[config.mk]
export PLATFORM = ihp-sg13g2
export DESIGN_NAME = fuel_gauge_ctrl_flat
export DESIGN_NICKNAME = d
export VERILOG_FILES = /design/src/rtl/fuel_gauge_ctrl_pkg.sv /design/src/rtl/fuel_gauge_ctrl_if.sv /design/src/rtl/fuel_gauge_ctrl_sprite_addr_gen.sv /design/src/rtl/fuel_gauge_ctrl.sv /design/src/flat_wrapper.sv
export SDC_FILE = /design/constraint.sdc
export NUM_CORES = 1
export LEC_CHECK = 0
export BUFFER_PORTS_ARGS = -buffer_cell sg13g2_buf_2
export CORE_ASPECT_RATIO = 1.4
export CORE_MARGIN = 18
export CORE_UTILIZATION = 45
export DETAILED_ROUTE_END_ITERATION = 6
export RECOVER_POWER = 100
export SETUP_SLACK_MARGIN = 0.1
export SLEW_MARGIN = 20
export SYNTH_ARGS = -nofsm -noshare
export SYNTH_HDL_FRONTEND = slang
export SYNTH_HIERARCHICAL = 1
export SYNTH_SLANG_ARGS = --single-unit
[constraint.sdc]
create_clock -name vga_clk -period 5.8 [get_ports vga_clk]
set_input_delay 1.74 -clock vga_clk [delete_from_list [all_inputs] [get_ports vga_clk]]
set_output_delay 1.74 -clock vga_clk [all_outputs]
set_load 0.005 [all_outputs]
[src/rtl/fuel_gauge_ctrl_pkg.sv]
// Purpose: shared types and constants for the fuel gauge: FSM state enum, sprite frame codes, level thresholds.
// Latency: none; this file holds types, constants and one pure function.
// Backpressure: none.
package fuel_gauge_ctrl_pkg;

  typedef enum logic [1:0] {
    ST_NORMAL = 2'd0,
    ST_EMPTY  = 2'd1,
    ST_REFILL = 2'd2
  } fuel_state_e;

  typedef logic [1:0] frame_sel_t;

  localparam frame_sel_t FRAME_FULL = 2'd0;
  localparam frame_sel_t FRAME_3Q   = 2'd1;
  localparam frame_sel_t FRAME_HALF = 2'd2;
  localparam frame_sel_t FRAME_LOW  = 2'd3;

  localparam logic [7:0] LVL_3Q   = 8'd192;
  localparam logic [7:0] LVL_HALF = 8'd128;
  localparam logic [7:0] LVL_LOW  = 8'd64;

  localparam logic [7:0] FUEL_MAX = 8'd255;
  localparam logic [5:0] PEND_MAX = 6'd63;

  function automatic frame_sel_t level_to_frame(input logic [7:0] lvl);
    if (lvl >= LVL_3Q)   return FRAME_FULL;
    if (lvl >= LVL_HALF) return FRAME_3Q;
    if (lvl >= LVL_LOW)  return FRAME_HALF;
    return FRAME_LOW;
  endfunction

endpackage

[src/rtl/fuel_gauge_ctrl_if.sv]
// Purpose: bundles the gauge's raster inputs, fuel events and sprite/status outputs.
// Latency: none; this interface holds wires only.
// Backpressure: none. master = video timing / game logic side, slave = fuel_gauge_ctrl.
interface fuel_gauge_ctrl_if;
  import fuel_gauge_ctrl_pkg::*;

  logic [9:0] DrawX;
  logic [9:0] DrawY;
  logic       blank;
  logic       consume;
  logic       refill;
  logic [9:0] rom_address;
  frame_sel_t frame_sel;
  logic       pixel_valid;
  logic [7:0] fuel_level;
  logic       fuel_empty;
  logic       refilling;

  modport master (
    output DrawX, DrawY, blank, consume, refill,
    input  rom_address, frame_sel, pixel_valid, fuel_level, fuel_empty, refilling
  );

  modport slave (
    input  DrawX, DrawY, blank, consume, refill,
    output rom_address, frame_sel, pixel_valid, fuel_level, fuel_empty, refilling
  );
endinterface

[src/rtl/fuel_gauge_ctrl_sprite_addr_gen.sv]
// Purpose: gauge window detect and counter-based sprite ROM address generation.
// Latency: rom_address is combinational from the current pixel; pixel_valid is 1 cycle later to match ROM q.
// Backpressure: none; follows the raster. Ports: vga_clk, reset_n, draw_x/draw_y/blank in, rom_address/pixel_valid out.
module sprite_addr_gen
  import fuel_gauge_ctrl_pkg::*;
#(
  parameter logic [9:0] GAUGE_X = 10'd560,
  parameter logic [9:0] GAUGE_Y = 10'd16,
  parameter int         SPR_W   = 44,
  parameter int         SPR_H   = 22,
  parameter int         SCALE   = 2
) (
  input  logic       vga_clk,
  input  logic       reset_n,
  input  logic [9:0] draw_x,
  input  logic [9:0] draw_y,
  input  logic       blank,
  output logic [9:0] rom_address,
  output logic       pixel_valid
);

  localparam logic [10:0] X_END    = 11'(GAUGE_X) + 11'(SPR_W * SCALE);
  localparam logic [10:0] Y_END    = 11'(GAUGE_Y) + 11'(SPR_H * SCALE);
  localparam logic [1:0]  SUB_LAST = 2'(SCALE - 1);
  localparam logic [9:0]  ROW_STEP = 10'(SPR_W);

  logic [9:0] tex_col_q, tex_col_d;
  logic [1:0] sub_x_q, sub_x_d;
  logic [1:0] sub_y_q, sub_y_d;
  logic [9:0] row_base_q, row_base_d;
  logic       synced_q, synced_d;
  logic       pixel_valid_q, pixel_valid_d;

  logic       x_in, y_in, win_ok;
  logic       col_clr, row_clr, row_adv;
  logic [9:0] col_cur;
  logic [1:0] sub_x_cur;

  always_comb begin
    x_in    = ({1'b0, draw_x} >= {1'b0, GAUGE_X}) && ({1'b0, draw_x} < X_END);
    y_in    = ({1'b0, draw_y} >= {1'b0, GAUGE_Y}) && ({1'b0, draw_y} < Y_END);
    col_clr = (draw_x == GAUGE_X);
    row_clr = (draw_y == GAUGE_Y) && (draw_x == 10'd0);
    row_adv = (draw_x == 10'd0) && y_in && !row_clr;

    // Clears act on the pixel they occur on, so the "current" values feed
    // the address in the same cycle and the _d values are what follows.
    col_cur   = col_clr ? 10'd0 : tex_col_q;
    sub_x_cur = col_clr ? 2'd0  : sub_x_q;
    tex_col_d = col_cur;
    sub_x_d   = sub_x_cur;
    if (x_in) begin
      if (sub_x_cur == SUB_LAST) begin
        sub_x_d   = 2'd0;
        tex_col_d = col_cur + 10'd1;
      end else begin
        sub_x_d = sub_x_cur + 2'd1;
      end
    end

    // Row state changes only at column 0, so the _d value is valid for the
    // whole screen row and is used directly as the current row_base.
    sub_y_d    = sub_y_q;
    row_base_d = row_base_q;
    if (row_clr) begin
      sub_y_d    = 2'd0;
      row_base_d = 10'd0;
    end else if (row_adv) begin
      if (sub_y_q == SUB_LAST) begin
        sub_y_d    = 2'd0;
        row_base_d = row_base_q + ROW_STEP;
      end else begin
        sub_y_d = sub_y_q + 2'd1;
      end
    end

    // After reset the counters are meaningless until the first row clear.
    synced_d      = synced_q | row_clr;
    win_ok        = x_in && y_in && synced_d;
    rom_address   = win_ok ? (row_base_d + col_cur) : 10'd0;
    pixel_valid_d = blank && win_ok;
  end

  always_ff @(posedge vga_clk or negedge reset_n) begin
    if (!reset_n) begin
      tex_col_q     <= 10'd0;
      sub_x_q       <= 2'd0;
      sub_y_q       <= 2'd0;
      row_base_q    <= 10'd0;
      synced_q      <= 1'b0;
      pixel_valid_q <= 1'b0;
    end else begin
      tex_col_q     <= tex_col_d;
      sub_x_q       <= sub_x_d;
      sub_y_q       <= sub_y_d;
      row_base_q    <= row_base_d;
      synced_q      <= synced_d;
      pixel_valid_q <= pixel_valid_d;
    end
  end

  assign pixel_valid = pixel_valid_q;

endmodule

[src/rtl/fuel_gauge_ctrl.sv]
// Purpose: fuel level FSM (NORMAL/EMPTY/REFILL) updated once per frame, plus sprite addressing for the gauge.
// Latency: fuel outputs change one cycle after the frame boundary pixel; pixel_valid 1 cycle after the pixel.
// Backpressure: none; consume/refill are single-cycle pulses. Ports: vga_clk, reset_n, bus (slave modport).
module fuel_gauge_ctrl
  import fuel_gauge_ctrl_pkg::*;
#(
  parameter logic [9:0] GAUGE_X      = 10'd560,
  parameter logic [9:0] GAUGE_Y      = 10'd16,
  parameter int         SPR_W        = 44,
  parameter int         SPR_H        = 22,
  parameter int         SCALE        = 2,
  parameter logic [7:0] CONSUME_STEP = 8'd4,
  parameter logic [7:0] REFILL_STEP  = 8'd8
) (
  input  logic               vga_clk,
  input  logic               reset_n,
  fuel_gauge_ctrl_if.slave   bus
);

  fuel_state_e state_q, state_d;
  logic [7:0]  fuel_q, fuel_d;
  frame_sel_t  frame_sel_q, frame_sel_d;
  logic [5:0]  pend_q, pend_d;
  logic        refill_req_q, refill_req_d;
  logic        fuel_empty_q, fuel_empty_d;
  logic        refilling_q, refilling_d;

  logic        boundary;
  logic        req_acc;
  logic [5:0]  pend_acc;
  logic [13:0] drain;
  logic [8:0]  topped;

  sprite_addr_gen #(
    .GAUGE_X (GAUGE_X),
    .GAUGE_Y (GAUGE_Y),
    .SPR_W   (SPR_W),
    .SPR_H   (SPR_H),
    .SCALE   (SCALE)
  ) u_addr_gen (
    .vga_clk     (vga_clk),
    .reset_n     (reset_n),
    .draw_x      (bus.DrawX),
    .draw_y      (bus.DrawY),
    .blank       (bus.blank),
    .rom_address (bus.rom_address),
    .pixel_valid (bus.pixel_valid)
  );

  always_comb begin
    boundary = (bus.DrawX == 10'd0) && (bus.DrawY == 10'd0);

    // Pulses on the boundary cycle itself count toward that boundary.
    // A refill in the same cycle swallows the consume; pend_q is always 0
    // outside NORMAL, so gating on state keeps it there.
    req_acc  = refill_req_q | bus.refill;
    pend_acc = pend_q;
    if ((state_q == ST_NORMAL) && bus.consume && !bus.refill && (pend_q != PEND_MAX)) begin
      pend_acc = pend_q + 6'd1;
    end

    drain  = 14'(pend_acc) * 14'(CONSUME_STEP);
    topped = {1'b0, fuel_q} + {1'b0, REFILL_STEP};

    state_d      = state_q;
    fuel_d       = fuel_q;
    frame_sel_d  = frame_sel_q;
    pend_d       = pend_acc;
    refill_req_d = req_acc;
    fuel_empty_d = fuel_empty_q;
    refilling_d  = refilling_q;

    if (boundary) begin
      pend_d       = 6'd0;
      refill_req_d = 1'b0;
      // A pending refill request always wins and leaves the level untouched
      // on the boundary where REFILL is entered.
      if (req_acc) begin
        state_d = ST_REFILL;
      end else begin
        case (state_q)
          ST_NORMAL: begin
            if (drain >= {6'd0, fuel_q}) begin
              fuel_d  = 8'd0;
              state_d = ST_EMPTY;
            end else begin
              fuel_d = fuel_q - drain[7:0];
            end
          end
          ST_REFILL: begin
            if (topped >= {1'b0, FUEL_MAX}) begin
              fuel_d  = FUEL_MAX;
              state_d = ST_NORMAL;
            end else begin
              fuel_d = topped[7:0];
            end
          end
          default: begin
            state_d = state_q;
          end
        endcase
      end
      frame_sel_d  = level_to_frame(fuel_d);
      fuel_empty_d = (state_d == ST_EMPTY);
      refilling_d  = (state_d == ST_REFILL);
    end
  end

  always_ff @(posedge vga_clk or negedge reset_n) begin
    if (!reset_n) begin
      state_q      <= ST_NORMAL;
      fuel_q       <= FUEL_MAX;
      frame_sel_q  <= FRAME_FULL;
      pend_q       <= 6'd0;
      refill_req_q <= 1'b0;
      fuel_empty_q <= 1'b0;
      refilling_q  <= 1'b0;
    end else begin
      state_q      <= state_d;
      fuel_q       <= fuel_d;
      frame_sel_q  <= frame_sel_d;
      pend_q       <= pend_d;
      refill_req_q <= refill_req_d;
      fuel_empty_q <= fuel_empty_d;
      refilling_q  <= refilling_d;
    end
  end

  assign bus.fuel_level = fuel_q;
  assign bus.frame_sel  = frame_sel_q;
  assign bus.fuel_empty = fuel_empty_q;
  assign bus.refilling  = refilling_q;

endmodule

[src/flat_wrapper.sv]
// flat-port wrapper written by rule: the top's interface ports become plain ports
module fuel_gauge_ctrl_flat import fuel_gauge_ctrl_pkg::*;
#(
  parameter logic [9:0] GAUGE_X      = 10'd560,
  parameter logic [9:0] GAUGE_Y      = 10'd16,
  parameter int         SPR_W        = 44,
  parameter int         SPR_H        = 22,
  parameter int         SCALE        = 2,
  parameter logic [7:0] CONSUME_STEP = 8'd4,
  parameter logic [7:0] REFILL_STEP  = 8'd8
)
  (vga_clk, reset_n, bus_DrawX, bus_DrawY, bus_blank, bus_consume, bus_refill, bus_rom_address, bus_frame_sel, bus_pixel_valid, bus_fuel_level, bus_fuel_empty, bus_refilling);
  fuel_gauge_ctrl_if bus_i ();
  input  logic vga_clk;
  input  logic reset_n;
  input wire logic [$bits(bus_i.DrawX)-1:0] bus_DrawX;
  input wire logic [$bits(bus_i.DrawY)-1:0] bus_DrawY;
  input wire logic [$bits(bus_i.blank)-1:0] bus_blank;
  input wire logic [$bits(bus_i.consume)-1:0] bus_consume;
  input wire logic [$bits(bus_i.refill)-1:0] bus_refill;
  output wire logic [$bits(bus_i.rom_address)-1:0] bus_rom_address;
  output wire logic [$bits(bus_i.frame_sel)-1:0] bus_frame_sel;
  output wire logic [$bits(bus_i.pixel_valid)-1:0] bus_pixel_valid;
  output wire logic [$bits(bus_i.fuel_level)-1:0] bus_fuel_level;
  output wire logic [$bits(bus_i.fuel_empty)-1:0] bus_fuel_empty;
  output wire logic [$bits(bus_i.refilling)-1:0] bus_refilling;
  assign bus_i.DrawX = bus_DrawX;
  assign bus_i.DrawY = bus_DrawY;
  assign bus_i.blank = bus_blank;
  assign bus_i.consume = bus_consume;
  assign bus_i.refill = bus_refill;
  assign bus_rom_address = bus_i.rom_address;
  assign bus_frame_sel = bus_i.frame_sel;
  assign bus_pixel_valid = bus_i.pixel_valid;
  assign bus_fuel_level = bus_i.fuel_level;
  assign bus_fuel_empty = bus_i.fuel_empty;
  assign bus_refilling = bus_i.refilling;
  fuel_gauge_ctrl #(.GAUGE_X(GAUGE_X), .GAUGE_Y(GAUGE_Y), .SPR_W(SPR_W), .SPR_H(SPR_H), .SCALE(SCALE), .CONSUME_STEP(CONSUME_STEP), .REFILL_STEP(REFILL_STEP)) u_core (.vga_clk(vga_clk), .reset_n(reset_n), .bus(bus_i));
endmodule
# After elaboration in Yosys (flattened, before gate mapping)
# Index checks and enable logic that the tools add are counted.
[word_totals]
ff_bits = 47
latch_bits = 0
ramBits = 0
rom_bits = 0
inputBits = 25
word_cells = 99
memories = 0
[classes]
addsub = 8
multipliers = 0
n_div = 0
order_cmp = 9
n_eq_ne = 8
shift = 0
n_mux = 41
bitwise_logic = 2
reduce_logical = 18
[ops]
columns = ["operator", "count"]
rows = [
  ["2-to-1 mux 10 bit", 7],
  ["2-to-1 mux 2 bit", 16],
  ["2-to-1 mux 8 bit", 4],
  ["zero test 10 bit", 2],
  [">= comparator 8 bit (second input constant)", 2],
  ["one-hot mux 8 bit (2 select lines)", 1],
  ["logical AND 1 bit", 12],
  ["2-to-1 mux 6 bit", 2],
  ["adder 10 x 1 -> 10 bit (second input constant)", 1],
  ["adder 10 bit", 1],
  ["adder 10 x 6 -> 10 bit (second input constant)", 1],
  ["equality test 10 bit (second input constant)", 1],
  ["equality test 10 x 5 -> 1 bit (second input constant)", 1],
  [">= comparator 10 bit (second input constant)", 1],
  [">= comparator 10 x 5 -> 1 bit (second input constant)", 1],
  ["less-than comparator 10 bit (second input constant)", 1],
  ["less-than comparator 10 x 6 -> 1 bit (second input constant)", 1],
  ["2-to-1 mux 1 bit", 10],
  ["adder 8 x 4 -> 9 bit (second input constant)", 1],
  [">= comparator 9 x 8 -> 1 bit (second input constant)", 1],
  [">= comparator 8 x 7 -> 1 bit (second input constant)", 1],
  [">= comparator 8 bit", 1],
  ["subtractor 8 bit", 1],
  ["adder 6 x 1 -> 6 bit (second input constant)", 1],
  ["other kinds (9)", 15],
]

# Logic depth before layout (Yosys ltp)
# Gate-level depths: netlist of the first run.
[depth]
depth_word = 21
ltp_mapped = 15
mapped_depth_nobuf = 14

# Modules after synthesis
# Netlist of the first run, hierarchy kept.
[by_module_without_submodules]
columns = ["mod", "n_inst", "cells_per_inst", "area_each_um2", "seq_area_each_um2"]
rows = [
  ["sprite_addr_gen", 1, 262, 3643.2, 1273.7],
  ["fuel_gauge_ctrl", 1, 237, 3125.7, 1028.8],
]

# Least setup slack after synthesis of the first run
# Ideal clock, no wire load.
[synth_path]
path_kind = "input -> output"
startpoint = "input bus_DrawX[7]"
endpoint = "output bus_rom_address[9]"
arrival_ns = 3.638
required_ns = 4.060
slack_ns = 0.422
cell_stages = 13
n_path_buf = 0
path_cell_list = "nor4_2 -> nand4_1 -> nor3_1 -> nand4_1 -> xnor2_1 -> nor2_2 -> nand3_1 -> a22oi_1 -> nand3b_1 -> mux2_1 -> a221oi_1 -> xor2_1 -> nor2_1"
[synth_between]
elab_chain_len = 8
elab_cells_between_ends = 17
cone_classes = "1 x add/sub; 2 x order compare; 1 x eq/ne; 4 x mux; 1 x bitwise; 8 x reduce/logical"
[synth_rtl]
columns = ["item", "line_no", "source"]
rows = [
  ["from (decl)", "flat_wrapper.sv:16", "input wire logic [$bits(bus_i.DrawX)-1:0] bus_DrawX;"],
  ["zero test 10 bit (*)", "fuel_gauge_ctrl_sprite_addr_gen.sv:43, fuel_gauge_ctrl_sprite_addr_gen.sv:44", ""],
  ["logical AND 1 bit", "fuel_gauge_ctrl_sprite_addr_gen.sv:43", "row_clr = (draw_y == GAUGE_Y) && (draw_x == 10'd0);"],
  ["zero test 1 bit", "fuel_gauge_ctrl_sprite_addr_gen.sv:44", "row_adv = (draw_x == 10'd0) && y_in && !row_clr;"],
  ["logical AND 1 bit", "fuel_gauge_ctrl_sprite_addr_gen.sv:44", ""],
  ["2-to-1 mux 10 bit", "fuel_gauge_ctrl_sprite_addr_gen.sv:68", "end else if (row_adv) begin"],
  ["2-to-1 mux 10 bit (*)", "fuel_gauge_ctrl_sprite_addr_gen.sv:65", "if (row_clr) begin"],
  ["net u_core.u_addr_gen.row_base_d[8]", "fuel_gauge_ctrl_sprite_addr_gen.sv:30", "logic [9:0] row_base_q, row_base_d;"],
  ["adder 10 bit (*)", "fuel_gauge_ctrl_sprite_addr_gen.sv:80", "rom_address = win_ok ? (row_base_d + col_cur) : 10'd0;"],
  ["2-to-1 mux 10 bit (*)", "fuel_gauge_ctrl_sprite_addr_gen.sv:80", ""],
  ["to (decl)", "flat_wrapper.sv:21", "output wire logic [$bits(bus_i.rom_address)-1:0] bus_rom_address;"],
]
# Mark *: on every way through the listed nets, which the timed path passes. The rest lies on a longest branch.

# Final worst setup path of the first run
[layout_path]
startpoint = "input bus_DrawX[1]"
endpoint = "output bus_rom_address[9]"
# Same word-level chain as after synthesis.

==> results of run 1 <==
[routing by layer]
| metal | global-route usage | vias up |
|---|---|---|
| Metal1 | - | 1952 |
| Metal2 | 0.245 | 1779 |
| Metal3 | 0.0964 | 154 |
| Metal5 | 0 | - |
| Metal4 | 0.00638 | 0 |
[power breakdown]
| part | switching [mW] | internal, mW | total, mW |
|---|---|---|---|
| combinational | 0.0452 | 0.0423 | 0.0875 |
| sequential | 0.0116 | 0.446 | 0.457 |
| clock | 0.0853 | 0.115 | 0.200 |
[cell usage after synthesis, drive strengths merged]
cell type / instances / area [sq um]
or3: 3 / 39.9
nand2: 47 / 341
and2: 16 / 145
nand3b: 5 / 63.5
o21ai: 24 / 218
inv: 33 / 181
mux2: 9 / 165
or4: 5 / 74.4
a21o: 12 / 154
nor4: 15 / 218
nand4: 11 / 120
or2: 12 / 111
and3: 9 / 114
a22oi: 15 / 163
dfrbpq: 47 / 2300
nor3: 10 / 90.7
xnor2: 38 / 552
nand2b: 14 / 127
nor2: 70 / 519
nand3: 21 / 191
buf: 18 / 161
nor2b: 7 / 67.1
and4: 4 / 58.1
a21oi: 35 / 318
a221oi: 15 / 218
xor2: 4 / 58.1
[cell type report]
cell class	instances	area [sq um]
Clock inverter	1	5.44
Sequential cell	47	2300
Timing Repair Buffer	92	815
Clock buffer	9	212
Inverter	33	181
Multi-Input combinational cell	401	4140
Fill cell	916	7160
[layout by cell type, fill, tap and decap left out, drive strengths merged]
cell type  instances
o21ai             24
a21o              12
nor2b              7
mux2               9
nand3             21
xor2               4
inv               34
nor4              15
dfrbpq            47
nand4             11
a221oi            15
or4                5
a21oi             35
nor3              10
nand3b             5
nor2              70
and3               9
or2               12
a22oi             15
or3                3
nand2b            14
and2              16
buf              101
and4               4
xnor2             38
nand2             47
[state kept, by name (all words and copies together) (netlist names)]
name / count
u_core/u_addr_gen/tex_col_q: 10
u_core/bus.refilling: 1
u_core/bus.fuel_empty: 1
u_core/u_addr_gen/synced_q: 1
u_core/pend_q: 6
u_core/u_addr_gen/row_base_q: 10
u_core/u_addr_gen/sub_y_q: 2
u_core/bus.fuel_level: 8
u_core/bus.frame_sel: 2
u_core/u_addr_gen/pixel_valid: 1
u_core/state_q: 2
u_core/u_addr_gen/sub_x_q: 2
u_core/refill_req_q: 1
[per-stage QoR]
stage | util | setup TNS (ns) | std cells | hold WS (ns)
2_1_floorplan | - | 0 | 499 | 0.255
3_3_place_gp | 0.491 | 0 | 561 | 0.271
3_5_place_dp | 0.491 | 0 | 561 | 0.273
4_1_cts | 0.508 | 0 | 576 | 0.283
5_1_grt | 0.517 | -0.0664 | 583 | 0.297
6_report | 0.517 | 0 | 583 | 0.279
[worst max-delay path: stages]
cell,delay (ns)
buf_2,0.07
or4_2,0.27
nor4_2,0.23
buf_2,0.14
a21oi_1,0.06
mux2_2,0.17
or2_1,0.12
o21ai_1,0.14
buf_1,0.10
nand3_1,0.13
nand3_1,0.08
nand3b_1,0.10
mux2_1,0.14
a221oi_1,0.17
xor2_1,0.15
nor2_1,0.04
buf_2,0.08
[path summary, 6_finish.rpt]
path                                                    to  slack, ns
max                                     bus_rom_address[9]       0.12
min                           u_core/u_addr_gen/sub_y_q[1]       0.28
max reg2reg                       u_core/bus.fuel_level[0]       3.60
min reg2reg                   u_core/u_addr_gen/sub_y_q[1]       0.28
max in group asynchronous         u_core/bus.fuel_level[1]       3.14
min in group asynchronous  u_core/u_addr_gen/row_base_q[5]       1.84
[cell families (layout without fill, tap and decap cells)]
family | count (synthesis) | count (layout) | synth area share
mux | 9 | 9 | 0.0244
compound gates | 101 | 101 | 0.158
flops | 47 | 47 | 0.340
xor+xnor | 42 | 42 | 0.0901
buf+inv | 51 | 135 | 0.0507
simple gates | 249 | 249 | 0.337
[timing repair]
action | 4_1_cts | 5_1_grt
resized for setup | 0 | 12
pin swaps | 3 | 17
endpoints found under the hold margin | 0 | 0
endpoints found under the setup margin | 2 | 3
setup buffers | 5 | 7
==> flow_metrics.py, run 1 <==
metrics = {
    "run_status": {
        "status": "completed",
    },
    "timing": {
        "drv_fanout": 0,
        "finalClockSkew_ns": 0.00270,
        "fmax_mhz": 176,
        "relSlewSlack": 0.867,
        "period_share": 0.979,
        "rsz0062_at_grt": "true",
        "worst_pin_slew_ns": 0.334,
        "finalHoldViolCount": 0,
        "report.final.slew_viol_count": 0,
        "fin_crit_ns": 5.68,
        "fin_ws_ns": 0.123,
        "setup-violations-final": 0,
    },
    "setup_path": {
        "startpoint": "bus_DrawX[1]",
        "r2r_cells": 11,
        "worst-setup-path-type": "in2out",
        "arrival_ns": 3.94,
        "crit_required_ns": 4.06,
        "cp_max_fo": 4,
        "cp-end-kind": "output port",
        "worstSetupStartpointType": "input port",
        "r2r_start": "u_core/state_q[1]",
    },
    "synthesis": {
        "ys_warn_count": 5,
        "synth_fp_nets": 524,
        "ys_ff_latch": 47,
        "ys_seq_area_frac": 0.340,
        "syn_inst": 499,
        "synthDistinctLibCells": 38,
        "synth_area_sq_um": 6770,
        "syn_area_per_cell_sq_um": 13.6,
    },
    "drt": {
        "first_pass_iters": 4,
        "routed.top_layer": "Metal4",
        "wl_metal2_mm": 8.83,
        "dr_wl_metal4_mm": 1.06,
        "avgViaCountPerCell": 6.66,
        "finalWirelength_mm": 14.8,
        "drt_iter0_markers": 197,
        "wire_per_inst_microns": 25.3,
        "dr_wl_metal3_mm": 4.86,
        "drc": 0,
        "vias": 3885,
        "drtAntennaViolNets": 0,
    },
    "placement": {
        "place_congestion": 0.472,
        "place_worst_setup_slack_ns": 0.0205,
        "postPlaceCellArea_sq_um": 7270,
        "io_buffers": 47,
        "dp_hpwl_mm": 11.8,
    },
    "floorplan": {
        "fp.dieW_microns": 140,
        "num_tap_cells": 0,
        "die_area_sq_um": 25300,
        "core_sq_um": 14800,
        "die_y_microns": 181,
        "ioPinCount": 48,
        "start_util": 0.457,
        "placementRows": 38,
    },
    "grt": {
        "grt.total_usage": 0.0822,
        "grt_pass1_wl_mm": 23.8,
        "grt_pass1_vias": 3713,
        "grt_overflow": 0,
        "grt_max_degree": 9,
        "antenna_found_initial": 0,
    },
    "pwr": {
        "power.total_uw": 745,
        "powerDensity_nw_per_um2": 97.3,
        "p_leak_nw": 472,
        "peakVddDrop_v": 0.000857,
    },
    "job": {
        "maxCapViolCount": 0,
    },
    "worst_hold_path": {
        "holdPathStages": 1,
        "hp-class": "reg2reg",
        "min-delay-start": "u_core/u_addr_gen/sub_y_q[1]",
    },
    "clock_network": {
        "cts.sinks": 47,
        "cts_tree": "built",
        "clock-root-buffer": "buf_8",
        "clock_path_buffers": 2,
        "ctsHoldBuffers": 0,
        "clk_latency_ns": 0.18,
        "numCtsBuffers": 9,
        "clkTransAtPathRegs_ns": 0.03,
        "htree_levels": 3,
    },
    "layout": {
        "stdcell_area_sq_um": 7660,
        "drive_above_1_share": 0.108,
        "area_growth_pct": 13.2,
        "fin_nets": 609,
        "antenna_cells": 0,
    },
}
(Power assumes the default switching activity.)
==> run 2, diff against run 1 <==
- CORE_ASPECT_RATIO: 1.4 -> unset
==> run 2 against run 1 <==
Net effect:
- core utilization is 0.35 points lower
- via count is 3.6% lower
- sequential share of layout area up 0.24 points
- clock-buffer cell count stayed put
- register-to-register slack got worse by 0.04 ns
- worst setup slack worse by 0.024 ns
- sequential power about the same
- cell count is 0.51% higher
- critical endpoint is now bus_rom_address[8]
==> flow_metrics.py, run 2 (synthesized netlist as in run 1, its figures left out) <==
metrics = {
    "drt": {
        "finalWirelength_mm": 13.9,
        "avgViaCountPerCell": 6.39,
        "wl_metal2_mm": 6.98,
        "drt_iter0_markers": 200,
        "drtAntennaViolNets": 0,
        "dr_wl_metal4_microns": 235,
        "drc": 0,
        "first_pass_iters": 4,
        "dr_wl_metal3_mm": 6.63,
        "vias": 3745,
        "wire_per_inst_microns": 23.6,
    },
    "grt": {
        "grt.total_usage": 0.0736,
        "grt_overflow": 0,
        "grt_max_degree": 9,
        "grt_pass1_vias": 3787,
        "grt_pass1_wl_mm": 22.4,
        "antenna_found_initial": 0,
    },
    "placement": {
        "io_buffers": 47,
        "place_worst_setup_slack_ns": 0.138,
        "postPlaceCellArea_sq_um": 7270,
        "place_congestion": 0.559,
        "dp.cells": 561,
        "dp_hpwl_mm": 10.7,
    },
    "pwr": {
        "powerDensity_nw_per_um2": 88.9,
        "intPower_uw": 545,
        "p_leak_nw": 478,
        "switching_share": 0.192,
        "peakVddDrop_v": 0.000790,
        "power.total_uw": 675,
        "p_comb_frac": 0.133,
        "pwr-share-clk": 0.191,
        "p_sw_uw": 130,
        "power_frac_seq": 0.676,
    },
    "job": {
        "maxCapViolCount": 0,
    },
    "timing": {
        "report.final.slew_viol_count": 0,
        "finalClockSkew_ns": 0.00422,
        "rsz0062_at_grt": "true",
        "worst_pin_slew_ns": 0.296,
        "fmax_mhz": 175,
        "relSlewSlack": 0.882,
        "finalHoldViolCount": 0,
        "fin_crit_ns": 5.70,
        "setup-violations-final": 0,
        "drv_fanout": 0,
        "fin_ws_ns": 0.0984,
        "period_share": 0.983,
    },
    "setup_path": {
        "cp-end-kind": "output port",
        "r2r_cells": 11,
        "cp_max_fo": 5,
        "worstSetupStartpointType": "input port",
        "reg2reg_slack_ns": 3.56,
        "worst-setup-path-type": "in2out",
        "timing.rr.end": "u_core/bus.fuel_level[2]",
        "arrival_ns": 3.96,
        "r2r_start": "u_core/state_q[0]",
        "crit_required_ns": 4.06,
    },
    "floorplan": {
        "num_tap_cells": 0,
        "die_area_sq_um": 25200,
        "placementRows": 32,
        "fp.dieW_microns": 159,
        "start_util": 0.457,
        "die_y_microns": 159,
        "ioPinCount": 48,
        "core_sq_um": 14800,
    },
    "clock_network": {
        "htree_levels": 3,
        "numCtsBuffers": 9,
        "clk_latency_ns": 0.23,
        "clock-root-buffer": "buf_4",
        "clock_path_buffers": 2,
        "cts.sinks": 47,
        "cts_tree": "built",
        "clkTransAtPathRegs_ns": 0.05,
    },
    "worst_hold_path": {
        "holdPathStages": 1,
        "min-delay-start": "u_core/u_addr_gen/sub_y_q[1]",
        "hp-class": "reg2reg",
        "min_to": "u_core/u_addr_gen/sub_y_q[1]",
    },
    "layout": {
        "stdcell_area_sq_um": 7600,
        "post-route-util": 0.513,
        "fin_nets": 612,
        "antenna_cells": 0,
        "area_growth_pct": 12.2,
        "final_common_cell": "nor2_1",
        "final_cell_mix": "67 x nor2_1, 55 x buf_1, 47 x dfrbpq_1, 46 x nand2_1",
        "drive_above_1_share": 0.119,
        "fin_cells": 586,
    },
    "run_status": {
        "status": "completed",
    },
}
==> run 2: cell types whose count changed in the layout (fill, tap and decap cells not counted), sizes merged <==
| cell | previous run | this run |
|---|---|---|
| buf | 101 | 104 |
==> run 2: metrics by stage <==
stage,setup TNS (ns),hold slack (ns)
CTS,0,0.281
global route,-0.118,0.292
floorplan,0,0.255
global placement,0,0.267
finish,0,0.276
detailed placement,0,0.267
==> run 2: area by class of cell <==
class | count | area (sq um)
Sequential cell | 47 | 2300
Fill cell | 892 | 7210
Clock buffer | 9 | 131
Multi-Input combinational cell | 401 | 4170
Inverter | 33 | 181
Clock inverter | 1 | 5.44
Timing Repair Buffer | 95 | 813
==> run 2: timing repair <==
item | CTS | global route
gates resized for setup | 0 | 11
setup buffers | 0 | 15
endpoints found under the setup margin | 0 | 3
hold buffers | 0 | 0
==> run 2: worst max path at each step <==
stage | cells past startpoint | endpoint | startpoint | slack (ns)
6_report | 18 | bus_rom_address[8] | bus_DrawY[9] | 0.1
5_1_grt | 17 | bus_rom_address[9] | bus_DrawY[9] | -0.07
4_1_cts | 16 | bus_rom_address[9] | bus_DrawX[7] | 0.13
3_5_place_dp | 16 | bus_rom_address[9] | bus_DrawX[7] | 0.14
3_3_place_gp | 17 | bus_rom_address[9] | bus_DrawX[7] | 0.14
2_1_floorplan | 13 | bus_rom_address[9] | bus_DrawX[7] | 0.42
==> run 2: worst max-delay path, cell delays in order <==
cell and delay, ns:
buf_2 0.07, nor4_2 0.20, nand3_1 0.12, buf_2 0.13
buf_1 0.09, nor4_2 0.14, mux2_1 0.20, or2_1 0.12
o21ai_1 0.17, a21o_2 0.19, nand2_2 0.07, buf_1 0.09
a21oi_2 0.07, o21ai_1 0.09, xnor2_1 0.12, or3_2 0.20
a21oi_2 0.07, buf_2 0.09
==> run 2: routing by layer <==
metal   track usage  vias to the layer above  part of all wire
Metal1            -                     1950                 -
Metal2        0.172                     1726              0.50
Metal3        0.127                       67              0.48
Metal4            0                        2             0.017
Metal5            0                        -           0.00022
==> run 2: power groups by stage <==
stage                     combinational, mW  sequential [mW]  clock [mW]
after floorplan                      0.0598            0.458           0
after detailed placement             0.0819            0.462           0
after global placement               0.0806            0.462           0
after CTS                            0.0822            0.456       0.134
after global routing                 0.0999            0.458       0.146
final                                0.0897            0.456       0.129
